[src/rtl/fetch_pkg.sv]
// Shared types and helpers for the instruction fetch stage.
package fetch_pkg;

  localparam int INSTR_W = 32;
  localparam int ADDR_W  = 64;

  typedef struct packed {
    logic [INSTR_W-1:0] instr;
    logic [ADDR_W-1:0]  pc;
  } fetch_entry_t;

  function automatic logic [ADDR_W-1:0] word_align(input logic [ADDR_W-1:0] addr);
    return {addr[ADDR_W-1:2], 2'b00};
  endfunction

endpackage

[src/rtl/fetch_queue.sv]
// Circular FIFO of fetched {instr, pc} entries; flush empties it and wins over push/pop.
module fetch_queue
  import fetch_pkg::*;
#(
  parameter int DEPTH = 4,
  localparam int PTR_W = (DEPTH > 1) ? $clog2(DEPTH) : 1,
  localparam int CNT_W = $clog2(DEPTH + 1)
) (
  input  logic             clk,
  input  logic             rst,
  input  logic             push,
  input  fetch_entry_t     push_data,
  input  logic             pop,
  input  logic             flush,
  output logic [CNT_W-1:0] count,
  output fetch_entry_t     head
);

  fetch_entry_t     mem [DEPTH];
  logic [PTR_W-1:0] rd_ptr;
  logic [PTR_W-1:0] wr_ptr;

  function automatic logic [PTR_W-1:0] next_ptr(input logic [PTR_W-1:0] p);
    return (p == PTR_W'(DEPTH - 1)) ? '0 : p + PTR_W'(1);
  endfunction

  always_ff @(posedge clk) begin
    if (rst) begin
      // NOTE: storage is reset too, so the head reads as zero straight out of reset.
      for (int i = 0; i < DEPTH; i++) mem[i] <= '0;
      rd_ptr <= '0;
      wr_ptr <= '0;
      count  <= '0;
    end else if (flush) begin
      rd_ptr <= '0;
      wr_ptr <= '0;
      count  <= '0;
    end else begin
      if (push) begin
        mem[wr_ptr] <= push_data;
        wr_ptr      <= next_ptr(wr_ptr);
      end
      if (pop) rd_ptr <= next_ptr(rd_ptr);
      case ({push, pop})
        2'b10:   count <= count + CNT_W'(1);
        2'b01:   count <= count - CNT_W'(1);
        default: count <= count;
      endcase
    end
  end

  // The issue credit check upstream must make an overflowing push impossible.
  always_ff @(posedge clk) begin
    if (!rst && !flush) assert (!(push && count == CNT_W'(DEPTH)));
  end

  assign head = mem[rd_ptr];

endmodule

[src/rtl/fetch_unit.sv]
// Fetch stage: owns the PC, issues one request per cycle to registered imem,
// and queues returned instructions for decode; redirect squashes everything.
module fetch_unit
  import fetch_pkg::*;
#(
  parameter int                DEPTH    = 4,
  parameter logic [ADDR_W-1:0] RESET_PC = 64'd0
) (
  input  logic               clk,
  input  logic               rst,
  output logic               imem_req,
  output logic [ADDR_W-1:0]  imem_addr,
  input  logic [INSTR_W-1:0] imem_rdata,
  input  logic               redirect,
  input  logic [ADDR_W-1:0]  redirect_pc,
  output logic               id_valid,
  input  logic               id_ready,
  output logic [INSTR_W-1:0] id_instr,
  output logic [ADDR_W-1:0]  id_pc,
  output logic [ADDR_W-1:0]  id_pc_plus4
);

  localparam int CNT_W = $clog2(DEPTH + 1);

  logic [ADDR_W-1:0] fetch_pc;
  logic              inflight;
  logic [ADDR_W-1:0] inflight_pc;
  logic              kill;
  logic [CNT_W-1:0]  count;
  logic              issue;
  logic              push;
  logic              pop;
  fetch_entry_t      push_data;
  fetch_entry_t      head;

  // Credit check counts the in-flight slot but ignores a same-cycle pop.
  assign issue = !rst && !redirect && ((int'(count) + int'(inflight)) < DEPTH);

  assign imem_req  = issue;
  assign imem_addr = fetch_pc;

  assign push      = inflight && !kill && !redirect;
  assign push_data = '{instr: imem_rdata, pc: inflight_pc};
  assign pop       = id_valid && id_ready && !redirect;

  always_ff @(posedge clk) begin
    // NOTE: all state here uses non-blocking assignments so every register sees pre-edge values.
    if (rst) begin
      fetch_pc    <= word_align(RESET_PC);
      inflight    <= 1'b0;
      inflight_pc <= '0;
      kill        <= 1'b0;
    end else if (redirect) begin
      fetch_pc <= word_align(redirect_pc);
      inflight <= 1'b0;
      kill     <= 1'b0;
    end else begin
      inflight <= issue;
      if (issue) begin
        fetch_pc    <= fetch_pc + ADDR_W'(4);
        inflight_pc <= fetch_pc;
      end
      if (inflight && kill) kill <= 1'b0;
    end
  end

  fetch_queue #(.DEPTH(DEPTH)) u_queue (
    .clk       (clk),
    .rst       (rst),
    .push      (push),
    .push_data (push_data),
    .pop       (pop),
    .flush     (redirect),
    .count     (count),
    .head      (head)
  );

  assign id_valid    = (count != '0);
  assign id_instr    = head.instr;
  assign id_pc       = head.pc;
  assign id_pc_plus4 = head.pc + ADDR_W'(4);

endmodule
[config.mk]
export PLATFORM = ihp-sg13g2
export DESIGN_NAME = fetch_unit
export DESIGN_NICKNAME = d
export VERILOG_FILES = /design/src/rtl/fetch_pkg.sv /design/src/rtl/fetch_queue.sv /design/src/rtl/fetch_unit.sv
export SDC_FILE = /design/constraint.sdc
export NUM_CORES = 1
export LEC_CHECK = 0
export BUFFER_PORTS_ARGS = -buffer_cell sg13g2_buf_1
export CORE_UTILIZATION = 53
export DETAILED_ROUTE_END_ITERATION = 16
export GPL_TIMING_DRIVEN = 0
export HOLD_SLACK_MARGIN = 0.15
export PLACE_DENSITY = 0.78
export SETUP_SLACK_MARGIN = 0.15
export SLEW_MARGIN = 5
export SYNTH_ARGS = -nofsm -noshare
export SYNTH_HDL_FRONTEND = slang
export SYNTH_SLANG_ARGS = --single-unit
[constraint.sdc]
create_clock -name clk -period 1.84 [get_ports clk]
set_input_delay 0.276 -clock clk [delete_from_list [all_inputs] [get_ports clk]]
set_output_delay 0.276 -clock clk [all_outputs]
set_load 0.1 [all_outputs]
==> metrics.yaml, run 1 <==
first_pass_iters: 5
grt_pass1_wl_um: 202600
ioPinCount: 326
port_buffers: 316
num_vias: 25988
p_per_area_mw_per_mm2: 402.9
grt_max_degree: 17
grt.total_usage: 0.1563
dr_wl_metal4_um: 15750
wl_metal2_um: 67200
layout.nets: 4224
endpoint_kind: "primary output"
r2r-start: "inflight"
post_drt_wl_per_cell_um: 34.86
cp-start-kind: "flip-flop"
grt_overflow_total: 0
setup_viol: 115
highest_layer: "Metal5"
clkPwrFrac: 0.365
syn_to_final_growth_pct: 37.26
combPwrFrac: 0.069
worst-setup-path-type: "flip-flop to primary output"
r2r-end: "imem_addr[42]"
drc: 0
clockBufferDepth: 3
drt_iter0_markers: 2558
cp-endpoint: "id_pc_plus4[61]"
max_freq_ghz: 0.3581
cts_root_buf: "buf_16"
reg2reg_slack_ns: -0.26
critPathArrivalTime_ns: 2.52
cts_tree: "done"
start_util: 0.5393
vias_per_cell: 6.303
maxCapViolations: 0
clkTransAtPathRegs_ns: 0.02
rows: 79
fanout_violations: 1
fin_crit_sh: 1.518
grt_pass1_vias: 25274
yosys_warnings: 1
ys_types: 36
htreeDepth: 4
ff2ff_path_depth: 23
dieArea_mm2: 0.1145
drive_gt1_frac: 0.1513
violations: "max-fanout violations, negative setup slack"
antenna_found_initial: 2
finClkSkew_ns: 0.02993
rsz0062_at_grt: "true"
setup_ws_ns: -0.9527
relSlewSlack: 0.7942
yosysSeqAreaShare: 0.5123
numCtsBuffers: 81
tightest_slew_ns: 0.5160
dieHeight_um: 338.4
min_path_cells: 3
synth.avg_cell_area_um2: 17.12
min_period_ns: 2.793
die_width_um: 338.4
dp_hpwl_um: 100400
diodes: 0
drv_slew: 0
p_leak_nw: 2101
cp.required_ns: 1.56
cts_sinks: 510
clk_latency_ns: 0.34
hold_path_class: "primary input to flip-flop"
switching_share: 0.1750
ant_nets: 0
wl_metal3_um: 60400
gp_congestion: 0.5590
p_int_mw: 22.25
p_sw_mw: 4.721
place_ws_ns: -2.246
crit_fanout: 8
syn_inst: 2849
finalWirelength_um: 143700
hold_viol: 0
taps: 0
synth-seq-cells: 510
seqPwrFrac: 0.566
ys.flop_type: "dfrbpq_1"
vdd_drop_max_v: 0.01525
netlist_area_mm2: 0.04877
status: "finished, violations left"
core-area_mm2: 0.09045
final_util: 0.7402
-- state kept, by name, indices dropped and copies added (netlist names), named ones only --
register        cells
u_queue.count       3
imem_addr          62
u_queue.wr_ptr      2
inflight_pc        62
u_queue.rd_ptr      2
u_queue.mem       376
inflight            1
-- per-layer routing --
metal	track usage	vias up
Metal1	-	12095
Metal3	0.2398	1752
Metal5	0	-
Metal4	0.02011	57
Metal2	0.3801	12084
-- metrics by stage --
stage	setup TNS (ns)	cell area [um^2]	total power, mW	instances	hold WS (ns)
floorplan	-42.51	52870	16.48	3363	0.2622
global placement	-147.34	55160	16.86	3679	0.2761
detailed placement	-512.25	56520	16.95	3867	0.2805
CTS	-51.01	66500	26.78	4095	0.1514
global route	-75.12	66950	27.42	4123	0.1566
finish	-62.23	66950	26.97	4123	0.1766
-- cell usage in the layout (no fill, tap or decap), drive strengths merged, types with 42 or more instances in the layout --
cell | Yosys | layout
dfrbpq | 510 | 510
tiehi | 1 | 510
dlygate4sd3 | 0 | 43
nand4 | 42 | 42
buf | 386 | 1102
mux4 | 94 | 94
nand2b | 303 | 303
o21ai | 317 | 317
nor2 | 68 | 68
nand2 | 462 | 462
a21oi | 116 | 116
a22oi | 121 | 121
inv | 133 | 134
-- cell type report --
| cell class | count | area (um^2) |
|---|---|---|
| plain buffers | 386 | 4338 |
| clock buffers | 81 | 3674 |
| clock inverters | 1 | 7.258 |
| fillers | 3550 | 23500 |
| inverters | 133 | 727.6 |
| multi-input cells | 1818 | 19780 |
| flip-flops and latches | 510 | 25040 |
| tie cells | 516 | 3745 |
| repair buffers | 678 | 9634 |
-- worst min-delay path by stage --
| stage | from | endpoint | slack [ns] |
|---|---|---|---|
| after floorplan | u_queue.mem[3][95] | u_queue.mem[3][95] | 0.26 |
| after global placement | u_queue.mem[3][95] | u_queue.mem[3][95] | 0.28 |
| after detailed placement | u_queue.mem[3][95] | u_queue.mem[3][95] | 0.28 |
| after CTS | redirect_pc[30] | imem_addr[30] | 0.15 |
| after global routing | imem_rdata[29] | u_queue.mem[2][93] | 0.16 |
| final | imem_rdata[28] | u_queue.mem[0][92] | 0.18 |
-- what timing repair did --
action	CTS	global route
hold endpoints to repair	113	0
resized for setup	762	40
pin swaps	66	35
setup buffers	103	28
endpoints found under the setup margin	641	478
hold buffers	43	0
cloned	0	0
-- worst max-delay path: stages (launching register included) --
cell and delay [ns]:
dfrbpq_2 0.19, buf_16 0.08, buf_16 0.07, buf_16 0.08, buf_16 0.08, buf_1 0.08
mux4_1 0.23, nand4_1 0.17, buf_1 0.12, nor4_2 0.18, buf_8 0.14, nand4_1 0.21
buf_4 0.17, nor2_2 0.08, xnor2_1 0.16, buf_8 0.15
-- cell usage after synthesis, types with 16 or more instances --
| cell type | count | area [um^2] |
|---|---|---|
| a21oi_1 | 116 | 1052 |
| a221oi_1 | 18 | 261.3 |
| a22oi_1 | 121 | 1313 |
| and2_1 | 24 | 217.7 |
| and4_1 | 19 | 275.8 |
| buf_1 | 271 | 1967 |
| buf_2 | 83 | 753.0 |
| buf_4 | 20 | 290.3 |
| dfrbpq_1 | 510 | 24980 |
| inv_1 | 133 | 723.9 |
| mux2_1 | 17 | 308.4 |
| mux4_1 | 94 | 3582 |
| nand2_1 | 462 | 3353 |
| nand2b_1 | 303 | 2749 |
| nand3_1 | 39 | 353.8 |
| nand4_1 | 42 | 457.2 |
| nor2_1 | 66 | 479.0 |
| nor2b_1 | 16 | 145.2 |
| nor3_1 | 30 | 272.2 |
| o21ai_1 | 317 | 2876 |
| xnor2_1 | 37 | 537.1 |
| xor2_1 | 31 | 450.0 |
-- logic make-up after synthesis --
logic type	share of synthesized area
buffers and inverters	0.08639
other	0.0002976
XOR/XNOR	0.02024
flip-flops	0.5123
multiplexers	0.07976
AND/OR/NAND/NOR	0.1866
AO/OA/AOI/OAI	0.1144
-- power groups by stage --
stage          logic (mW)  clock network (mW)  registers [mW]
6_report             1.85                9.85            15.3
5_1_grt              1.95                10.2            15.3
4_1_cts              1.78                9.74            15.3
3_5_place_dp         1.56                   0            15.4
3_3_place_gp         1.48                   0            15.4
2_1_floorplan       0.847                   0            15.6
Note: power is estimated with default switching activity, not from simulation.
==> run 2, diff against run 1 <==
--- a/config.mk
+++ b/config.mk
@@ -6,7 +6,7 @@
 export NUM_CORES = 1
 export LEC_CHECK = 0
 export BUFFER_PORTS_ARGS = -buffer_cell sg13g2_buf_1
-export CORE_UTILIZATION = 53
+export CORE_UTILIZATION = 55
 export DETAILED_ROUTE_END_ITERATION = 16
 export GPL_TIMING_DRIVEN = 0
 export HOLD_SLACK_MARGIN = 0.15
@@ -16,3 +16,4 @@
 export SYNTH_ARGS = -nofsm -noshare
 export SYNTH_HDL_FRONTEND = slang
 export SYNTH_SLANG_ARGS = --single-unit
+export TNS_END_PERCENT = 50
==> constraint.sdc (replaced) <==
create_clock -name clk -period 2.6 [get_ports clk]
set_input_delay 0.39 -clock clk [delete_from_list [all_inputs] [get_ports clk]]
set_output_delay 0.39 -clock clk [all_outputs]
set_load 0.1 [all_outputs]
==> run 2 against run 1 <==
Against the previous run: the flow still finishes with violations (max-fanout violations, negative setup slack); register-to-register slack better by 0.62 ns; clock skew is 0.021 ns lower; hold slack better by 0.065 ns; via count down 6.2%; combinational power is 38% lower; sequential share of layout area is 2.4 points higher; total power down 30%; final area fell by 6.3%; wire length decreased by 9.9%; critical path depth rose by 5; global-route usage fell by 0.77 points; first-iteration DRC count fell by 26%.
==> metrics.yaml, run 2 (synthesis results as in run 1) <==
status: "finished, violations left"
violations: "max-fanout violations, negative setup slack"
start_util: 0.5568  # +0.01750
min_period_ns: 3.072
cp.required_ns: 2.21  # +0.65 ns
p_per_area_mw_per_mm2: 300.5  # -25%
final.setup.tns_ns: -12.61  # +49.62 ns
multi_input_area_mm2: 0.01975  # -0.18%
cpMostUsedCell: "buf_8"
cts_sinks: 510  # unchanged
cts_root_buf: "buf_16"
relSlewSlack: 0.7919  # -0.002359
clkTransAtPathRegs_ns: 0.02  # about the same
critPathArrivalTime_ns: 2.68  # +0.16 ns
maxCapViolations: 0  # unchanged
grt_max_degree: 17  # unchanged
syn_to_final_growth_pct: 28.60
drt_iter0_markers: 1899  # -26%
gp_congestion: 0.5687  # +1.7%
tightest_slew_ns: 0.5219  # +0.005914 ns
top_register: "u_queue.mem"
vias_per_cell: 6.065  # -3.8%
nFillCells: 3840  # +8.2%
ant_nets: 0  # unchanged
dieArea_mm2: 0.1108  # -3.3%
drv_slew: 0  # unchanged
ioPinCount: 326  # unchanged
largest_reg_flops: 376  # unchanged
endpoint_kind: "primary output"
rows: 78  # -1.3%
finalWirelength_um: 129500  # -9.9%
cp-start-kind: "flip-flop"
grt_overflow_total: 0  # unchanged
crit_slowest_cell: "mux4_1"
cts_tree: "done"
place_ws_ns: -1.624  # +0.6215 ns
grt.total_usage: 0.1487  # -0.007661
taps: 0  # unchanged
die_width_um: 332.8  # -1.6%
antenna_found_initial: 0  # -2
drc: 0  # unchanged
regArea_mm2: 0.02499  # -0.20%
final_cell_mix: "buf_1, tiehi, dfrbpq_1"
drive_gt1_frac: 0.1028  # -0.04858
grt_pass1_vias: 24256  # -4.0%
fanout_violations: 1  # unchanged
htreeDepth: 4  # unchanged
layout.nets: 4120  # -2.5%
dieHeight_um: 332.8  # -1.6%
path_cells: "buf_8 > buf_16 > buf_16 > buf_16 > buf_16 > mux4_1 > buf_8 > nand4_1 > buf_4 > buf_8 > nor4_2 > buf_8 > buf_8 > nand4_1 > buf_4 > buf_8 > buf_16 > nor3_2 > xor2_1 > buf_8"
crit_fanout: 8  # unchanged
setup_ws_ns: -0.4718  # +0.4809 ns
max_freq_ghz: 0.3255
fin_crit_sh: 1.181
diodes: 0  # unchanged
cts_hold_buffers: 0  # -100%
max_stage_delay_ns: 0.19  # -0.04 ns
setup_viol: 42  # -63%
numCtsBuffers: 81  # unchanged
rsz0062_at_grt: "true"
hold_viol: 0  # unchanged
first_pass_iters: 5  # unchanged
finClkSkew_ns: 0.008800  # -0.02113 ns
clk_latency_ns: 0.32  # -0.02 ns
dp_hpwl_um: 99250  # -1.1%
num_vias: 24376  # -6.2%
post_drt_wl_per_cell_um: 32.22  # -7.6%
mostFrequentLayoutCell: "buf_1"
p_leak_nw: 2007  # -4.5%
vdd_drop_max_v: 0.01356  # -11%
core-area_mm2: 0.08760  # -3.1%
hold_path_class: "primary input to flip-flop"
clockBufferDepth: 3  # unchanged
port_buffers: 316  # unchanged
worst-setup-path-type: "flip-flop to primary output"
grt_pass1_wl_um: 189300  # -6.6%
run 2: cell types whose count changed in the layout (fill, tap and decap cells not counted), moves of 2 or more:
cell	delta
buf_1	+115
buf_8	-93
buf_2	-44
dlygate4sd3_1	-43
buf_16	-36
dfrbpq_1	+27
dfrbpq_2	-27
buf_4	-3
inv_1	+2
inv_2	-2
nand2_1	+2
nand2_2	-2
nor3_1	+2
nor3_2	-2
run 2: cell type report:
type | count | area share
flip-flops and latches | 510 | 0.3984
multi-input cells | 1818 | 0.3148
repair buffers | 574 | 0.09694
plain buffers | 386 | 0.05988
tie cells | 516 | 0.05971
clock buffers | 81 | 0.05858
inverters | 133 | 0.01154
clock inverters | 1 | 0.0001157
run 2: metrics by stage:
step           area [um^2]  hold WS [ns]  power [mW]  utilization  instances
6_report             62720        0.2416       18.85       0.7160       4019
5_1_grt              62720        0.1700       19.18       0.7160       4019
4_1_cts              62230        0.1990       18.79       0.7103       3993
3_5_place_dp         56250        0.2913       11.97       0.6421       3867
3_3_place_gp         54890        0.2806       11.91       0.6266       3679
2_1_floorplan        52600        0.2622       11.64            -       3363
run 2: path summary, 6_finish.rpt:
path / cells past startpoint / slack, ns / start / end
worst max register to register: 13 / 0.36 / imem_addr[4] / imem_addr[53]
worst min register to register: 2 / 0.30 / u_queue.mem[1][72] / u_queue.mem[1][72]
worst min-delay path: 3 / 0.24 / redirect_pc[42] / imem_addr[42]
worst max-delay path: 20 / -0.47 / flip-flop / id_pc_plus4[41]
run 2: what timing repair did:
item	4_1_cts	5_1_grt
gates cloned	0	0
gates resized for setup	343	47
setup buffers	44	26
pin swaps	38	27
endpoints found under the setup margin	347	228
run 2: report_power, final:
part	switching [mW]	internal, mW	total (mW)
Clock	2.37	4.53	6.90
Sequential	0.0392	10.8	10.8
Combinational	0.812	0.339	1.15
run 2: routing by layer:
| metal | vias up | routed length, um | track usage |
|---|---|---|---|
| Metal5 | - | 372 | 0.0009234 |
| Metal4 | 26 | 9119 | 0.007724 |
| Metal3 | 1121 | 58740 | 0.2424 |
| Metal2 | 11335 | 61270 | 0.3547 |
| Metal1 | 11894 | - | - |
run 2: worst max-delay path: cells and delay by family (launching register included):
| family | cells | cell delay (ns) |
|---|---|---|
| flops | 1 | 0.18 |
| xor+xnor | 1 | 0.19 |
| mux | 1 | 0.19 |
| simple gates | 4 | 0.47 |
| buf+inv | 14 | 1.30 |
